**config.mk**
```make
export PLATFORM = asap7
export DESIGN_NAME = control_sequencer
export DESIGN_NICKNAME = d
export VERILOG_FILES = /design/src/rtl/cpu_pkg.sv /design/src/rtl/reg_select_decoder.sv /design/src/rtl/control_sequencer.sv
export SDC_FILE = /design/constraint.sdc
export NUM_CORES = 1
export LEC_CHECK = 0
export ABC_AREA = 1
export BUFFER_PORTS_ARGS = -buffer_cell BUFx2_ASAP7_75t_R
export CORE_MARGIN = 1.5
export CORE_UTILIZATION = 41
export CORNER = BC
export CTS_CLUSTER_DIAMETER = 8
export DETAILED_ROUTE_END_ITERATION = 8
export MAX_ROUTING_LAYER = M5
export PLACE_DENSITY = 0.83
export SLEW_MARGIN = 25
export SYNTH_ARGS = -nofsm -noshare
export SYNTH_HDL_FRONTEND = slang
export SYNTH_SLANG_ARGS = --single-unit
```
**constraint.sdc**
```tcl
# times in ps, capacitances in fF
create_clock -name clk -period 270 [get_ports clk]
set_clock_uncertainty 5 [all_clocks]
set_input_delay 54 -clock clk [delete_from_list [all_inputs] [get_ports clk]]
set_output_delay 54 -clock clk [all_outputs]
set_load 2 [all_outputs]
```
**src/rtl/cpu_pkg.sv**
```systemverilog
// Shared CPU definitions: sequencer states, opcode map and IR field positions.
// Used by the control sequencer and by the datapath.
package cpu_pkg;

   typedef enum logic [3:0] {
      IDLE = 4'd0,
      T0   = 4'd1,
      T1   = 4'd2,
      T2   = 4'd3,
      T3   = 4'd4,
      T4   = 4'd5,
      T5   = 4'd6,
      T6   = 4'd7,
      HALT = 4'd8
   } state_t;

   localparam logic [4:0] OP_ADD  = 5'h00;
   localparam logic [4:0] OP_ROL  = 5'h08;
   localparam logic [4:0] OP_MUL  = 5'h0F;
   localparam logic [4:0] OP_DIV  = 5'h10;
   localparam logic [4:0] OP_NEG  = 5'h11;
   localparam logic [4:0] OP_NOT  = 5'h12;
   localparam logic [4:0] OP_NOP  = 5'h1A;
   localparam logic [4:0] OP_HALT = 5'h1B;

   localparam int IR_OP_LSB = 27;
   localparam int IR_RA_LSB = 23;
   localparam int IR_RB_LSB = 19;
   localparam int IR_RC_LSB = 15;

   typedef enum logic [2:0] {
      CLS_BINARY  = 3'd0,
      CLS_MULDIV  = 3'd1,
      CLS_UNARY   = 3'd2,
      CLS_NOP     = 3'd3,
      CLS_HALT    = 3'd4,
      CLS_ILLEGAL = 3'd5
   } op_class_t;

   // Groups opcodes by the step pattern they need after fetch.
   function automatic op_class_t classify_op(input logic [4:0] op);
      op_class_t cls;
      case (op)
         OP_ADD, 5'h01, 5'h02, 5'h03, 5'h04, 5'h05, 5'h06, 5'h07, OP_ROL: cls = CLS_BINARY;
         OP_MUL, OP_DIV:  cls = CLS_MULDIV;
         OP_NEG, OP_NOT:  cls = CLS_UNARY;
         OP_NOP:          cls = CLS_NOP;
         OP_HALT:         cls = CLS_HALT;
         default:         cls = CLS_ILLEGAL;
      endcase
      return cls;
   endfunction

endpackage

```
**src/rtl/reg_select_decoder.sv**
```systemverilog
// Converts a 4-bit register index plus enable into a 16-bit one-hot select.
module reg_select_decoder (
   input  logic [3:0]  idx_i,
   input  logic        en_i,
   output logic [15:0] onehot_o
);

   // One-hot expansion; all-zero when disabled.
   always_comb begin
      onehot_o = 16'h0000;
      if (en_i) begin
         onehot_o[idx_i] = 1'b1;
      end else begin
         onehot_o = 16'h0000;
      end
   end

endmodule

```
**src/rtl/control_sequencer.sv**
```systemverilog
// Hardwired control sequencer: fetch (T0-T2) then per-opcode execute steps.
// All outputs are Moore decodes of the state register and ir.
module control_sequencer
   import cpu_pkg::*;
(
   input  logic        clk,
   input  logic        clr,
   input  logic        run,
   input  logic        mem_ready,
   input  logic [31:0] ir,
   output logic [15:0] reg_in,
   output logic [15:0] reg_out,
   output logic        PCout,
   output logic        MARin,
   output logic        pc_increment,
   output logic        read,
   output logic        MDRin,
   output logic        MDRout,
   output logic        IRin,
   output logic        RYin,
   output logic        Zhighin,
   output logic        Zlowin,
   output logic        Zhighout,
   output logic        Zlowout,
   output logic        HIin,
   output logic        LOin,
   output logic [4:0]  op_code,
   output logic        busy,
   output logic        halted,
   output logic        illegal
);

   state_t     state_q, state_d;
   logic [4:0] op_s;
   logic [3:0] ra_s, rb_s, rc_s;
   logic [3:0] rout_idx_s;
   logic       rin_en_s, rout_en_s;
   op_class_t  op_cls_s;
   logic       ir_unused_s;

   assign op_s        = ir[IR_OP_LSB +: 5];
   assign ra_s        = ir[IR_RA_LSB +: 4];
   assign rb_s        = ir[IR_RB_LSB +: 4];
   assign rc_s        = ir[IR_RC_LSB +: 4];
   assign op_cls_s    = classify_op(op_s);
   assign ir_unused_s = ^ir[14:0];

   // State register.
   always_ff @(posedge clk or posedge clr) begin
      if (clr) begin
         state_q <= IDLE;
      end else begin
         state_q <= state_d;
      end
   end

   // Next-state and strobe decode.
   always_comb begin
      state_d      = state_q;
      PCout        = 1'b0;
      MARin        = 1'b0;
      pc_increment = 1'b0;
      read         = 1'b0;
      MDRin        = 1'b0;
      MDRout       = 1'b0;
      IRin         = 1'b0;
      RYin         = 1'b0;
      Zhighin      = 1'b0;
      Zlowin       = 1'b0;
      Zhighout     = 1'b0;
      Zlowout      = 1'b0;
      HIin         = 1'b0;
      LOin         = 1'b0;
      op_code      = 5'd0;
      rin_en_s     = 1'b0;
      rout_en_s    = 1'b0;
      rout_idx_s   = rb_s;
      busy         = 1'b0;
      halted       = 1'b0;
      illegal      = 1'b0;
      case (state_q)
         IDLE: begin
            if (run) begin
               state_d = T0;
            end else begin
               state_d = IDLE;
            end
         end
         T0: begin
            busy         = 1'b1;
            PCout        = 1'b1;
            MARin        = 1'b1;
            pc_increment = 1'b1;
            state_d      = T1;
         end
         T1: begin
            busy  = 1'b1;
            read  = 1'b1;
            MDRin = 1'b1;
            if (mem_ready) begin
               state_d = T2;
            end else begin
               state_d = T1;
            end
         end
         T2: begin
            busy    = 1'b1;
            MDRout  = 1'b1;
            IRin    = 1'b1;
            state_d = T3;
         end
         T3: begin
            busy = 1'b1;
            case (op_cls_s)
               CLS_BINARY, CLS_MULDIV: begin
                  rout_en_s = 1'b1;
                  RYin      = 1'b1;
                  state_d   = T4;
               end
               CLS_UNARY: begin
                  rout_en_s = 1'b1;
                  op_code   = op_s;
                  Zhighin   = 1'b1;
                  Zlowin    = 1'b1;
                  state_d   = T4;
               end
               CLS_NOP:  state_d = T0;
               CLS_HALT: state_d = HALT;
               default: begin
                  illegal = 1'b1;
                  state_d = T0;
               end
            endcase
         end
         T4: begin
            busy = 1'b1;
            case (op_cls_s)
               CLS_BINARY, CLS_MULDIV: begin
                  rout_en_s  = 1'b1;
                  rout_idx_s = rc_s;
                  op_code    = op_s;
                  Zhighin    = 1'b1;
                  Zlowin     = 1'b1;
                  state_d    = T5;
               end
               CLS_UNARY: begin
                  Zlowout  = 1'b1;
                  rin_en_s = 1'b1;
                  state_d  = T0;
               end
               default: state_d = T0;
            endcase
         end
         T5: begin
            busy = 1'b1;
            case (op_cls_s)
               CLS_BINARY: begin
                  Zlowout  = 1'b1;
                  rin_en_s = 1'b1;
                  state_d  = T0;
               end
               CLS_MULDIV: begin
                  Zlowout = 1'b1;
                  LOin    = 1'b1;
                  state_d = T6;
               end
               default: state_d = T0;
            endcase
         end
         T6: begin
            busy     = 1'b1;
            Zhighout = 1'b1;
            HIin     = 1'b1;
            state_d  = T0;
         end
         HALT: begin
            halted  = 1'b1;
            state_d = HALT;
         end
         default: state_d = IDLE;
      endcase
   end

   reg_select_decoder u_rin_dec (
      .idx_i    (ra_s),
      .en_i     (rin_en_s),
      .onehot_o (reg_in)
   );

   reg_select_decoder u_rout_dec (
      .idx_i    (rout_idx_s),
      .en_i     (rout_en_s),
      .onehot_o (reg_out)
   );

endmodule

```
**asap7_excerpts/config.mk**
```make
# From asap7/config.mk (excerpt)
# The design's config.mk overrides what is set with ?=.
export DONT_USE_CELLS          = *x1p*_ASAP7* *xp*_ASAP7*
export DONT_USE_CELLS          += SDF* ICG*
export PLACE_DENSITY ?= 0.60
export MIN_ROUTING_LAYER       ?= M2
export MIN_CLK_ROUTING_LAYER   ?= M4
export MAX_ROUTING_LAYER       ?= M7
```
**asap7_excerpts/tech.lef**
```lef
# From asap7/lef/asap7_tech_1x_201209.lef (excerpt)
LAYER M2
  TYPE ROUTING ;
  DIRECTION HORIZONTAL ;
  WIDTH 0.018 ;
  PITCH 0.045 0.036 ;
END M2
LAYER M3
  TYPE ROUTING ;
  DIRECTION VERTICAL ;
  PITCH 0.036 ;
  WIDTH 0.018 ;
END M3
LAYER M4
  TYPE ROUTING ;
  DIRECTION HORIZONTAL ;
  PITCH 0.048 ;
  WIDTH 0.024 ;
END M4
LAYER M5
  TYPE ROUTING ;
  DIRECTION VERTICAL ;
  PITCH 0.048 ;
  WIDTH 0.024 ;
END M5
LAYER M6
  TYPE ROUTING ;
  DIRECTION HORIZONTAL ;
  PITCH 0.064 ;
  WIDTH 0.032 ;
END M6
LAYER M7
  TYPE ROUTING ;
  DIRECTION VERTICAL ;
  PITCH 0.064 ;
  WIDTH 0.032 ;
  TYPE ROUTING ;
  DIRECTION VERTICAL ;
END M7
# From asap7/lef/asap7sc7p5t_28_R_1x_220121a.lef (excerpt)
SITE asap7sc7p5t
  CLASS CORE ;
  SIZE 0.054 BY 0.270 ;
END asap7sc7p5t
```
**asap7_excerpts/setRC.tcl**
```tcl
# From asap7/setRC.tcl (excerpt)
# kohm/um and fF/um, for estimates until the routed wires are extracted.
set_layer_rc -layer M2 -resistance 4.62311E-02 -capacitance 1.84542E-01
set_layer_rc -layer M3 -resistance 3.63251E-02 -capacitance 1.53955E-01
set_layer_rc -layer M4 -resistance 2.03083E-02 -capacitance 1.89434E-01
set_layer_rc -layer M5 -resistance 1.93005E-02 -capacitance 1.71593E-01
set_layer_rc -layer M6 -resistance 1.18619E-02 -capacitance 1.76146E-01
set_layer_rc -layer M7 -resistance 1.25311E-02 -capacitance 1.47030E-01
set_wire_rc -signal -resistance 3.23151E-02 -capacitance 1.73323E-01
set_wire_rc -clock -resistance 5.13971E-02 -capacitance 1.44549E-01
```
**asap7_excerpts/cells.lib**
```liberty
/* Excerpt of the cell library that the flow read, with its values unchanged. It holds, for a
   selection of cell families, the type with the most instances after synthesis (run 1). Some cells
   of the worst setup path after synthesis (run 1) are included. Some of that path's arcs have their
   delay table, in full. Units and nominal conditions, the same in each file, are given once.
   Everything else is left out. */
/* asap7/lib/NLDM/asap7sc7p5t_AO_RVT_FF_nldm_211120.lib.gz */
library (asap7sc7p5t_AO_RVT_FF_nldm_211120) {
  delay_model : table_lookup;
  capacitive_load_unit (1,ff);
  leakage_power_unit : "1pW";
  time_unit : "1ps";
  voltage_unit : "1V";
  input_threshold_pct_fall : 50;
  input_threshold_pct_rise : 50;
  nom_temperature : 0;
  nom_voltage : 0.77;
  output_threshold_pct_fall : 50;
  output_threshold_pct_rise : 50;
  slew_lower_threshold_pct_fall : 10;
  slew_lower_threshold_pct_rise : 10;
  slew_upper_threshold_pct_fall : 90;
  slew_upper_threshold_pct_rise : 90;
  operating_conditions (PVT_0P77V_0C) {
    process : 1;
    temperature : 0;
    voltage : 0.77;
  }
  lu_table_template (delay_template_7x7_x1) {
    variable_1 : input_net_transition;
    variable_2 : total_output_net_capacitance;
  }
  cell (AOI211x1_ASAP7_75t_R) {
    area : 0.17496;
    pin (Y) {
      direction : output;
      function : "(!A1 * !B * !C) + (!A2 * !B * !C)";
      timing () {
        related_pin : "A1";
        timing_sense : negative_unate;
        timing_type : combinational;
        cell_fall (delay_template_7x7_x1) {
          index_1 ("5, 10, 20, 40, 80, 160, 320");
          index_2 ("0.72, 1.44, 2.88, 5.76, 11.52, 23.04, 46.08");
          values ( \
            "11.1803, 14.1946, 20.0739, 31.6969, 54.7263, 100.663, 192.489", \
            "12.0943, 15.143, 21.05, 32.618, 55.6875, 101.597, 193.419", \
            "13.9119, 17.0942, 22.98, 34.6337, 57.7447, 103.589, 195.404", \
            "16.8629, 20.3469, 26.8467, 38.7082, 61.7836, 107.546, 199.293", \
            "21.2204, 25.4828, 32.6533, 46.1589, 69.9087, 115.82, 207.501", \
            "27.6055, 32.8625, 41.8516, 57.3693, 84.3531, 131.966, 223.835", \
            "36.5639, 43.307, 54.657, 74.0676, 106.169, 160.604, 256.284" \
          );
        }
      }
    }
    pin (A1) {
      direction : input;
      capacitance : 0.91577;
      rise_capacitance : 0.9071;
      fall_capacitance : 0.91577;
    }
    pin (A2) {
      direction : input;
      capacitance : 0.997;
      rise_capacitance : 0.981187;
      fall_capacitance : 0.997;
    }
    pin (B) {
      direction : input;
      capacitance : 0.975073;
      rise_capacitance : 0.958762;
      fall_capacitance : 0.975073;
    }
    pin (C) {
      direction : input;
      capacitance : 1.05968;
      rise_capacitance : 1.05968;
      fall_capacitance : 1.05803;
    }
  }
  cell (AOI21x1_ASAP7_75t_R) {
    area : 0.11664;
    leakage_power () {
      value : 80.7926;
    }
    pin (Y) {
      direction : output;
      function : "(!A1 * !B) + (!A2 * !B)";
    }
    pin (A1) {
      direction : input;
      capacitance : 1.23979;
      rise_capacitance : 1.22328;
      fall_capacitance : 1.23979;
    }
    pin (A2) {
      direction : input;
      capacitance : 1.08977;
      rise_capacitance : 1.08884;
      fall_capacitance : 1.08977;
    }
    pin (B) {
      direction : input;
      capacitance : 1.24162;
      rise_capacitance : 1.24162;
      fall_capacitance : 1.23913;
    }
  }
}
/* asap7/lib/NLDM/asap7sc7p5t_INVBUF_RVT_FF_nldm_220122.lib.gz */
library (asap7sc7p5t_INVBUF_RVT_FF_nldm_211120) {
  cell (INVx1_ASAP7_75t_R) {
    area : 0.04374;
    leakage_power () {
      value : 32.6162;
    }
    pin (Y) {
      direction : output;
      function : "!A";
    }
    pin (A) {
      direction : input;
      capacitance : 0.683716;
      rise_capacitance : 0.683678;
      fall_capacitance : 0.683716;
    }
  }
}
/* asap7/lib/NLDM/asap7sc7p5t_SIMPLE_RVT_FF_nldm_211120.lib.gz */
library (asap7sc7p5t_SIMPLE_RVT_FF_nldm_250407) {
  lu_table_template (delay_template_7x7) {
    variable_1 : input_net_transition;
    variable_2 : total_output_net_capacitance;
  }
  cell (NAND2x1_ASAP7_75t_R) {
    area : 0.08748;
    cell_leakage_power : 73.0228;
    leakage_power () {
      value : 73.0228;
    }
    pin (Y) {
      direction : output;
      function : "(!A) + (!B)";
    }
    pin (A) {
      direction : input;
      capacitance : 1.07898;
      rise_capacitance : 1.07898;
      fall_capacitance : 1.04531;
    }
    pin (B) {
      direction : input;
      capacitance : 1.08055;
      rise_capacitance : 1.07894;
      fall_capacitance : 1.08055;
    }
  }
  cell (NAND2x2_ASAP7_75t_R) {
    area : 0.1458;
    pin (Y) {
      direction : output;
      function : "(!A) + (!B)";
      timing () {
        related_pin : "B";
        timing_sense : negative_unate;
        timing_type : combinational;
        cell_rise (delay_template_7x7) {
          index_1 ("5, 10, 20, 40, 80, 160, 320");
          index_2 ("1.44, 2.88, 5.76, 11.52, 23.04, 46.08, 92.16");
          values ( \
            "6.34255, 8.44249, 12.4331, 20.1678, 35.4578, 65.9191, 126.773", \
            "7.92297, 10.0419, 14.0515, 21.8378, 37.182, 67.673, 128.519", \
            "10.1703, 12.9648, 17.418, 25.23, 40.6147, 71.1516, 132.055", \
            "13.4707, 17.103, 22.9483, 32.1045, 47.5638, 78.1597, 139.102", \
            "18.4065, 23.1983, 30.8732, 42.9056, 61.3501, 92.3147, 153.208", \
            "26.0384, 32.2279, 42.4121, 58.3301, 82.613, 119.963, 181.664", \
            "38.362, 46.5426, 59.8287, 80.7345, 113.105, 162.384, 237.035" \
          );
        }
      }
    }
    pin (A) {
      direction : input;
      capacitance : 2.09909;
      rise_capacitance : 2.09909;
      fall_capacitance : 2.03619;
    }
    pin (B) {
      direction : input;
      capacitance : 2.22176;
      rise_capacitance : 2.21795;
      fall_capacitance : 2.22176;
    }
  }
  cell (NOR2x1_ASAP7_75t_R) {
    area : 0.08748;
    cell_leakage_power : 45.8729;
    leakage_power () {
      value : 45.8729;
    }
    pin (Y) {
      direction : output;
      function : "(!A * !B)";
    }
    pin (A) {
      direction : input;
      capacitance : 1.08944;
      rise_capacitance : 1.05275;
      fall_capacitance : 1.08944;
    }
    pin (B) {
      direction : input;
      capacitance : 1.10419;
      rise_capacitance : 1.10419;
      fall_capacitance : 1.10223;
    }
  }
}
```
# Word level (Yosys, flattened, before mapping)
# Memory sizes are Yosys's and may differ from the RTL's.
# Cells that the tools add are included.
# W data, S select, Z words.
[op_classes] n_mux=36 magnitude_cmp=4 n_eq_ne=12 reduce_logical=8
[ops] operator="$pmux W4 S9" count=1
[ops] operator="$mux W16" count=2
[ops] operator="$mux W1" count=19
[ops] operator="$eq A4 B3 Y1 const B" count=4
[ops] operator="$lt A4 B5 Y1 const B" count=2
[ops] operator="$mux W5" count=2
[ops] operator="$pmux W5 S2" count=1
[ops] operator="$demux W1 S4" count=2
[ops] operator="$eq A4 B2 Y1 const B" count=2
[ops] operator="$ge A4 B1 Y1 const B" count=2
[ops] operator="$mux W4" count=2
[ops] operator="$pmux W1 S2" count=4
[ops] operator="$pmux W4 S2" count=1
[ops] operator="$reduce_or A7 Y1" count=1
[ops] operator="$eq A3 B2 Y1 const B" count=2
[ops] operator="$mux W3" count=2
[ops] operator="$reduce_or A5 Y1" count=1
[ops] operator="$eq A4 B1 Y1 const B" count=1
[ops] operator="$eq A4 B4 Y1 const B" count=1
[ops] operator="$logic_not A4 Y1" count=1
[ops] operator="$eq A3 B1 Y1 const B" count=1
[ops] operator="$eq A3 B3 Y1 const B" count=1
[ops] operator="$logic_not A3 Y1" count=1
[ops] operator="$reduce_or A3 Y1" count=1
[ops] operator="other kinds (2)" count=3
[word_totals] output_inout_bits=54 mem_count=1 rom_bits=96 reg_bits=4
[mem_list] name="(no name shown)" depth=32 width=3 rd=1 rd_clocked_by_memory_dff=0 write_ports=0 line="cpu_pkg.sv:43" source="case (op)"

# Logic depth before layout (Yosys ltp)
# Gate-level depths: netlist (run 1).
# An unclocked memory read counts as a cell.
[logic_depth] ltp_word=10 mapped_depth=11

# Cells and area by module
# Synthesis (run 1) repeated with hierarchy kept, for this count alone.
[unflattened] hier_cells=165 hier_area_um2=18.560
[modules_own_cells] module="control_sequencer" area_each_um2=11.737 seq_area_each_um2=1.516 cells_each=107 instances=1
[modules_own_cells] module="reg_select_decoder at u_rout_dec" area_each_um2=3.441 seq_area_each_um2=0.000 cells_each=29 instances=1
[modules_own_cells] module="reg_select_decoder at u_rin_dec" area_each_um2=3.383 seq_area_each_um2=0.000 cells_each=29 instances=1

# Worst setup path before layout (run 1)
# No wires, ideal clock.
[synth_timing] kind="input port to output port" from="input port ir[27]" to="output port reg_in[0]" setup_slack_ps=-23.7 t_arrival_ps=234.7 cell_stages=8 cell_sequence="BUFx6f > NOR2x2 > AOI21x1 > AOI211x1 > NAND3x2 > AOI21x1 > NAND2x2 > NOR2x1"
[synth_between] elab_chain_len=5
[synth_lines] element="start: declaration" line="control_sequencer.sv:10" source="input logic [31:0] ir,"
[synth_lines] element="$mem_v2 Z32 W3 (*)"
[synth_lines] element="$eq A3 B2 Y1 or $logic_not A3 Y1 (tied branches)" line="control_sequencer.sv:137, control_sequencer.sv:156"
[synth_lines] element="$mux W1 (on tied branches)" line="control_sequencer.sv:137, control_sequencer.sv:156"
[synth_lines] element="$pmux W1 S2 (*)" line="control_sequencer.sv:81" source="case (state_q)"
[synth_lines] element="$mux W16 (*)" line="reg_select_decoder.sv:11" source="if (en_i) begin"
[synth_lines] element="end: declaration" line="control_sequencer.sv:11" source="output logic [15:0] reg_in,"
# Every way passes the cells marked *; elsewhere a longest branch is shown, timed or not.

# Worst setup path in the final report (run 1)
[layout_timing] from="input port ir[27]" to="output port reg_out[3]"
[layout_between] elab_chain_len=10
[layout_lines] element="$mem_v2 Z32 W3 (*)"
[layout_lines] element="$eq A3 B1 Y1 or $logic_not A3 Y1 (tied branches)" line="control_sequencer.sv:114, control_sequencer.sv:137"
[layout_lines] element="$reduce_or A2 Y1 (no source line)"
[layout_lines] element="$mux W4" line="control_sequencer.sv:137" source="case (op_cls_s)"
[layout_lines] element="$mux W4" line="control_sequencer.sv:81"
[layout_lines] element="$lt A4 B5 Y1 (implied by the code) or $ge A4 B1 Y1 (tied branches)" line="reg_select_decoder.sv:12" source="onehot_o[idx_i] = 1'b1;"
[layout_lines] element="$logic_and A1 B1 Y1 (implied by the code)" line="reg_select_decoder.sv:12"
[layout_lines] element="$mux W1 (implied by the code)" line="reg_select_decoder.sv:12"
[layout_lines] element="$demux W1 S4" line="reg_select_decoder.sv:12"
[layout_lines] element="$mux W16 (*)" line="reg_select_decoder.sv:11"
[layout_lines] element="end: declaration" line="control_sequencer.sv:12" source="output logic [15:0] reg_out,"
# Marked as above.

# The excerpt's cells in the synthesized netlist (run 1)
[synth_cell_usage] cell_type="NOR2x1" count=41 area_um2=3.587
[synth_cell_usage] cell_type="NAND2x1" count=19 area_um2=1.662
[synth_cell_usage] cell_type="INVx1" count=18 area_um2=0.787
[synth_cell_usage] cell_type="AOI21x1" count=13 area_um2=1.516
[synth_cell_usage] cell_type="NAND2x2" count=6 area_um2=0.875
[synth_cell_usage] cell_type="AOI211x1" count=1 area_um2=0.175
[synth_cell_usage] cell_type="other types (22)" count=77 area_um2=10.235
[synth_cell_usage] cell_type="total" count=175 area_um2=18.837

# Cell delays on the worst setup path before layout (run 1)
# No wires, ideal clock.
[synth_path_start] kind="input port to output port" port_arrival_ps=54.0
[synth_arcs] cell_type="BUFx6f" arc="A->Y" edge_in_out="rise->rise" in_slew_ps=0.0 fanout=6 load_cap_fF=7.52 arc_delay_ps=12.2 t_out_ps=66.2
[synth_arcs] cell_type="NOR2x2" arc="A->Y" edge_in_out="rise->fall" in_slew_ps=10.9 fanout=3 load_cap_fF=3.27 arc_delay_ps=11.0 t_out_ps=77.2
[synth_arcs] cell_type="AOI21x1" arc="A2->Y" edge_in_out="fall->rise" in_slew_ps=13.2 fanout=3 load_cap_fF=3.37 arc_delay_ps=16.4 t_out_ps=93.6
[synth_arcs] cell_type="AOI211x1" arc="A1->Y" edge_in_out="rise->fall" in_slew_ps=25.5 fanout=7 load_cap_fF=9.44 arc_delay_ps=50.5 t_out_ps=144.1
[synth_arcs] cell_type="NAND3x2" arc="A->Y" edge_in_out="fall->rise" in_slew_ps=94.0 fanout=3 load_cap_fF=3.27 arc_delay_ps=28.0 t_out_ps=172.1
[synth_arcs] cell_type="AOI21x1" arc="A2->Y" edge_in_out="rise->fall" in_slew_ps=30.8 fanout=4 load_cap_fF=8.89 arc_delay_ps=27.5 t_out_ps=199.6
[synth_arcs] cell_type="NAND2x2" arc="B->Y" edge_in_out="fall->rise" in_slew_ps=45.3 fanout=4 load_cap_fF=4.42 arc_delay_ps=21.2 t_out_ps=220.7
[synth_arcs] cell_type="NOR2x1" arc="B->Y" edge_in_out="rise->fall" in_slew_ps=24.8 fanout=1 load_cap_fF=2.00 arc_delay_ps=13.9 t_out_ps=234.7
[synth_capture] t_arrival_ps=234.7 required_time_ps=211.0 setup_slack_ps=-23.7

==> run_results.csv, run 1 <==
group,metric,value,unit
outcome,outcome,"finished, violations left",
outcome,failed_checks,"negative setup slack",
final_layout,layout.cells.non_filler,337,
final_layout,top_register,"state_q",
worst_setup_path,critical_path_class,"in2out",
drt,first_pass_iters,2,
drt,vias,1859,
clock_tree,clk_latency,25,ps
power,peakVddDrop,0.003187,V
power,leakage,22.34,nW
worst_setup_path,r2r_setup_slack,76,ps
final_layout,reg_top3,"state_q: 4 flops",
power,p_per_area,11380,nW/um2
logic_synthesis,synthCells,175,
logic_synthesis,netlist_area,18.84,um2
logic_synthesis,ys_warn_count,1,
placed_design,post_dp_cell_area,29.47,um2
final_layout,n_antenna_cell,0,
clock_tree,clkSinkCount,4,
sta,fin_ws,-18.76,ps
logic_synthesis,ys_ff_latch,4,
sta,fmax,3463,MHz
floorplan,core_area,43.74,um2
placed_design,dp_cells,330,
final_layout,fin_area,32.00,um2
final_layout,finish.net_count,327,
final_layout,final_cell_mix,"BUFx3, NOR2x1, BUFx2, NOR3x1, INVx1",
worst_setup_path,crit_chain,"BUFx12f, XOR2x1, BUFx6f, NAND3x2, NAND3x2, INVx2, NAND2x2, NAND2x2, INVx4, NOR3x1, BUFx3",
logic_synthesis,synthArstFlopShare,100.0,%
sta,setup_viol,39,
drt,viasPerCell,5.516,
final_layout,synthToLayoutAreaGrowth,69.89,%
worst_setup_path,cp_num_buf_inv,5,
flow_run,maxCapViolations,0,
clock_tree,cts_tree,"done",
placed_design,gp_congestion,0.5999,
worst_setup_path,rr_worst_depth,9,
drt,wl_per_cell,1.504,um
grt,grt_max_degree,9,
placed_design,port_buffers,74,
final_layout,largest_reg_flops,4,
logic_synthesis,seq_area_frac_synth,8.050,%
logic_synthesis,yosysTopAreaCell,"NOR2x1",
sta,layout_min_cycle_time,288.8,ps
worst_setup_path,cp.depth,11,
min_path,hold_class,"in2async",
power,power.total,0.3641,mW
clock_tree,numCtsBuffers,3,
sta,relSlewSlack,88.94,%
worst_setup_path,crit_arrival,230,ps
grt,grt_overflow,0,
floorplan,die_h,9.778,um
sta,drv_slew,0,
drt,drtIter0Drc,9,
sta,fin_crit_sh,106.9,%
sta,whs,26.87,ps
sta,finalHoldViolCount,0,
logic_synthesis,synth_ff_type,"DFFASRHQNx1",
grt,grt_pass1_vias,1890,
drt,drtAntennaViolNets,0,
worst_setup_path,critical_path_required,211,ps
clock_tree,h-tree-depth,1,
clock_tree,clk_pin_slew_worst_paths,7,ps
clock_tree,clock_path_buffers,2,
logic_synthesis,yosysTopAreaCellShare,19.04,%
worst_setup_path,end_kind,"primary output",
placed_design,hpwl,442,um
worst_setup_path,crit_family,"simple AND/OR/NAND/NOR gates",
logic_synthesis,synth_cell_type_count,28,
sta,grt_setup_unrepaired,"yes",
final_layout,drive_gt1_share,58.13,%
drt,totalWireLength,507,um
worst_setup_path,worst_r2r_endpoint,"state_q[2]$_DFF_PP0_",
drt,drc,0,
grt,track_usage,8.579,%
worst_setup_path,start_kind,"primary input",
floorplan,fp-row-count,24,
worst_setup_path,path_max_fanout,8,
worst_setup_path,r2r_start,"state_q[3]$_DFF_PP0_",
floorplan,die_w,9.778,um
sta,max_slew.worst_pin.slew,35.38,ps
final_layout,nFillCells,217,
worst_setup_path,cp_slowest_cell,"NAND3x2",
logic_synthesis,synthTopCellsByArea,"NOR2x1, NOR3x1, NAND2x1",
clock_tree,clockRootBuffer,"BUFx2",
floorplan,dieArea,95.61,um2
logic_synthesis,synth_area_per_cell,0.1076,um2
floorplan,start_util,43.07,%
floorplan,pin_count,90,
worst_setup_path,max_stage_delay,25,ps
final_layout,final_common_cell,"BUFx3",
grt,grt_pass1_wl,855,um
==> timing repair <==
item                                    4_1_cts  5_1_grt
setup buffers                                 4        0
pin swaps                                    32       18
gates resized for setup                      67        1
endpoints found under the setup margin       41       39
hold buffers                                  0        0
==> worst max-delay path by stage <==
stage / slack, ps / start / end
4_1_cts: -22 / ir[28] / reg_out[9]
3_5_place_dp: -38 / ir[28] / reg_out[3]
3_3_place_gp: -34 / ir[28] / reg_out[3]
5_1_grt: -26 / ir[27] / reg_out[3]
2_1_floorplan: -22 / ir[29] / reg_in[0]
6_report: -19 / ir[27] / reg_out[3]
==> cell type report <==
type	count	area [um2]	area share [%]
multi-input cells	135	16.24	50.75
repair buffers	118	11.11	34.72
flip-flops and latches	4	1.516	4.738
well taps	48	1.400	4.374
inverters	25	1.341	4.191
clock buffers	3	0.2187	0.6834
tie cells	4	0.1750	0.5467
==> layer usage <==
metal	track usage [%]	wire (um)	vias up
M1	-	-	770
M2	12.94	171	925
M3	13.48	240	116
M4	1.499	41	48
M5	4.179	54	0
M6	-	0	0
M7	-	0	-
==> cell usage after synthesis (2+ instances only) <==
cell type     n
NOR2x1       41
NAND2x1      19
NOR3x1       19
INVx1        18
AOI21x1      13
AND2x2       10
BUFx2         6
NAND2x2       6
INVx2         5
AND3x1        4
AND4x1        4
DFFASRHQNx1   4
NAND3x1       4
OAI21x1       4
AO21x1        2
BUFx6f        2
NAND3x2       2
OA21x2        2
==> cell families after synthesis <==
| family | count (synthesis) | synth area share (%) |
|---|---|---|
| AO/OA/AOI/OAI | 22 | 13.47 |
| XOR/XNOR | 1 | 0.9288 |
| AND/OR/NAND/NOR | 112 | 65.63 |
| other | 1 | 0.2322 |
| flip-flops | 4 | 8.050 |
| buffers and inverters | 35 | 11.69 |
==> report_power, final <==
part,switching [mW],internal (mW),total [mW]
registers,0.00541,0.0331,0.0385
logic,0.167,0.136,0.302
clock network,0.00845,0.0146,0.0231
==> worst register-to-register path: cells and delay by family, from the launching register on <==
kind,cells,stage delay (ps)
AND/OR/NAND/NOR,5,81
buffers and inverters,4,53
flip-flops,1,41
==> stage by stage <==
stage | util (%) | setup slack, ps | TNS, ps
after floorplan | - | -21.91 | -621.4
after global placement | 67.37 | -33.58 | -1120
after detailed placement | 67.37 | -37.57 | -1259
after CTS | 73.03 | -22.15 | -579.6
after global routing | 73.17 | -25.83 | -849.8
final | 73.17 | -18.76 | -541.4
Note: power is estimated with default switching activity, not from simulation.
==> run 2, diff against run 1 <==
Settings changed: SYNTH_HIERARCHICAL set to 1, SYNTH_MINIMUM_KEEP_SIZE set to 0.
==> run 2 against run 1 <==
  * The run still ends with negative setup slack unresolved
  * Hold slack lost 0.070 ps
  * Sequential cell count is the same
  * Area after synthesis shrank 1.5%
==> run_results.csv, run 2 <==
group,metric,value,unit
logic_synthesis,ys_ff_latch,4,
worst_setup_path,critical_path_class,"in2out",
drt,first_pass_iters,2,
logic_synthesis,synth_compound_area_share,14.69,%
placed_design,port_buffers,74,
sta,relSlewSlack,81.90,%
drt,drtIter0Drc,15,
logic_synthesis,yosysTopAreaCell,"NOR2x1",
sta,drv_slew,0,
floorplan,pin_count,90,
worst_setup_path,critical_path_required,211,ps
floorplan,die_w,9.728,um
power,p_per_area,11270,nW/um2
final_layout,top_register,"state_q",
sta,fin_crit_sh,108.4,%
floorplan,die_h,9.728,um
clock_tree,clock_path_buffers,2,
logic_synthesis,synthArstFlopShare,100.0,%
logic_synthesis,synth-simple-area-share,61.51,%
final_layout,n_antenna_cell,0,
clock_tree,cts_tree,"done",
logic_synthesis,synth_most_common_cell,"NOR2x1",
floorplan,start_util,42.77,%
drt,wl_per_cell,1.487,um
grt,grt_max_degree,8,
worst_setup_path,end_kind,"primary output",
sta,grt_setup_unrepaired,"yes",
placed_design,gp_congestion,0.6056,
sta,fmax,3416,MHz
outcome,outcome,"finished, violations left",
drt,drtAntennaViolNets,0,
logic_synthesis,synth-xor-area-share,0,%
grt,grt_pass1_vias,1737,
logic_synthesis,synth_comb_area_leader,"simple AND/OR/NAND/NOR gates",
floorplan,dieArea,94.63,um2
logic_synthesis,yosys.area_share.adder,0,%
logic_synthesis,synth_ff_type,"DFFASRHQNx1",
logic_synthesis,synth_area_per_cell,0.1125,um2
placed_design,hpwl,439.5,um
sta,fin_ws,-22.73,ps
grt,grt_pass1_wl,772,um
final_layout,drive_gt1_share,60.82,%
logic_synthesis,seq_area_frac_synth,8.170,%
sta,whs,26.80,ps
logic_synthesis,synthTopCellsByArea,"NOR2x1, NAND3x2, NAND2x1",
outcome,failed_checks,"negative setup slack",
drt,dr_wl_m3,247,um
floorplan,core_area,43.39,um2
logic_synthesis,synthCells,165,
final_layout,synthToLayoutAreaGrowth,58.60,%
clock_tree,clk_pin_slew_worst_paths,7,ps
final_layout,final_cell_mix,"BUFx3, BUFx2, NOR2x1, AOI21x1, NAND2x1",
floorplan,fp-row-count,24,
drt,vias,1684,
flow_run,maxCapViolations,0,
final_layout,reg_top3,"state_q: 4 flops",
clock_tree,cts_setup_buffers,0,
sta,layout_min_cycle_time,292.7,ps
final_layout,fin_util,67.84,%
worst_setup_path,crit_arrival,234,ps
power,leakage,20.35,nW
logic_synthesis,synth_cell_type_count,23,
final_layout,largest_reg_flops,4,
clock_tree,clkSinkCount,4,
logic_synthesis,netlist_area,18.56,um2
sta,fin_tns_setup,-591.3,ps
drt,drc,0,
final_layout,final_common_cell,"BUFx3",
drt,totalWireLength,470,um
min_path,hold_class,"in2async",
sta,max_slew.worst_pin.slew,57.91,ps
logic_synthesis,synth_commonest_cells,"NOR2x1, NAND2x1, INVx1",
grt,grt_overflow,0,
drt,wl_m4,34,um
worst_setup_path,path_max_fanout,5,
clock_tree,clk_latency,25,ps
logic_synthesis,yosysTopAreaCellShare,17.44,%
drt,m2_length,148,um
clock_tree,h-tree-depth,1,
sta,finalHoldViolCount,0,
clock_tree,numCtsBuffers,3,
grt,track_usage,8.030,%
clock_tree,clockRootBuffer,"BUFx2",
sta,setup_viol,39,
logic_synthesis,ys_warn_count,34,
power,peakVddDrop,0.002348,V
final_layout,finish.net_count,306,
worst_setup_path,start_kind,"primary input",
drt,viasPerCell,5.329,
[run 2: cell types whose count changed after synthesis, sizes merged, moves of 2 or more]
cell / before / now
AOI21: 13 / 15
NOR2: 42 / 47
BUF: 10 / 14
NAND3: 6 / 12
NOR3: 19 / 0
AND2: 10 / 5
[run 2: layout make-up]
| type | instances | area, um2 |
|---|---|---|
| clock buffers | 3 | 0.2187 |
| repair buffers | 111 | 10.06 |
| flip-flops and latches | 4 | 1.516 |
| multi-input cells | 122 | 14.70 |
| inverters | 24 | 1.371 |
| well taps | 48 | 1.400 |
| fillers | 224 | 13.95 |
| tie cells | 4 | 0.1750 |
[run 2: metal layers]
metal	global-route usage (%)	share of wire, %	up-vias
M1	-	-	703
M2	10.73	31	839
M4	1.760	7.2	46
M6	-	0	0
M5	3.731	8.5	0
M7	-	0	-
M3	13.65	53	96
[run 2: critical path, cell delays in order]
cell and delay [ps]:
BUFx12f 11, NOR2x2 10, INVx1 7, AND4x2 29
NOR2x2 14, BUFx4f 18, AOI21x1 13, NOR2x2 14
BUFx6f 17, NAND3x2 15, NOR2x1 10, BUFx3 16
[run 2: where the power goes]
part | total (mW) | internal [mW] | switching, mW | leakage [nW]
clock | 0.0229 | 0.0146 | 0.00828 | 0.130
sequential | 0.0383 | 0.0323 | 0.00606 | 0.435
combinational | 0.270 | 0.117 | 0.153 | 19.8
[run 2: through the flow]
| step | cells | power [mW] | setup WS [ps] | cell area (um2) |
|---|---|---|---|---|
| 2_1_floorplan | 168 | 0.2340 | -30.33 | 19.14 |
| 3_3_place_gp | 313 | 0.2992 | -38.33 | 27.64 |
| 3_5_place_dp | 313 | 0.3023 | -41.60 | 27.64 |
| 4_1_cts | 316 | 0.3318 | -23.70 | 29.23 |
| 5_1_grt | 316 | 0.3450 | -29.88 | 29.44 |
| 6_report | 316 | 0.3317 | -22.73 | 29.44 |
[run 2: worst paths after layout]
path | from | to | slack [ps] | depth (start not counted)
min in group clk | mem_ready | state_q[0]$_DFF_PP0_ | 61 | 5
max reg2reg | state_q[0]$_DFF_PP0_ | state_q[0]$_DFF_PP0_ | 100 | 7
min | clr | state_q[2]$_DFF_PP0_ | 27 | 2
min reg2reg | state_q[0]$_DFF_PP0_ | state_q[2]$_DFF_PP0_ | 65 | 4
max in group asynchronous | clr | state_q[0]$_DFF_PP0_ | 224 | 2
max | ir[28] | reg_out[5] | -23 | 12
[run 2: timing repair]
action | CTS | global route
setup endpoints to repair | 39 | 39
gates resized for setup | 53 | 7
hold buffers | 0 | 0
pin swaps | 22 | 14
[run 2: kinds of logic (layout without fill, tap and decap cells)]
kind of cell,count (synthesis),after routing
other,1,4
buffers and inverters,38,138
AOI/OAI and AO/OA,24,24
and+or+nand+nor,98,98
DFF,4,4
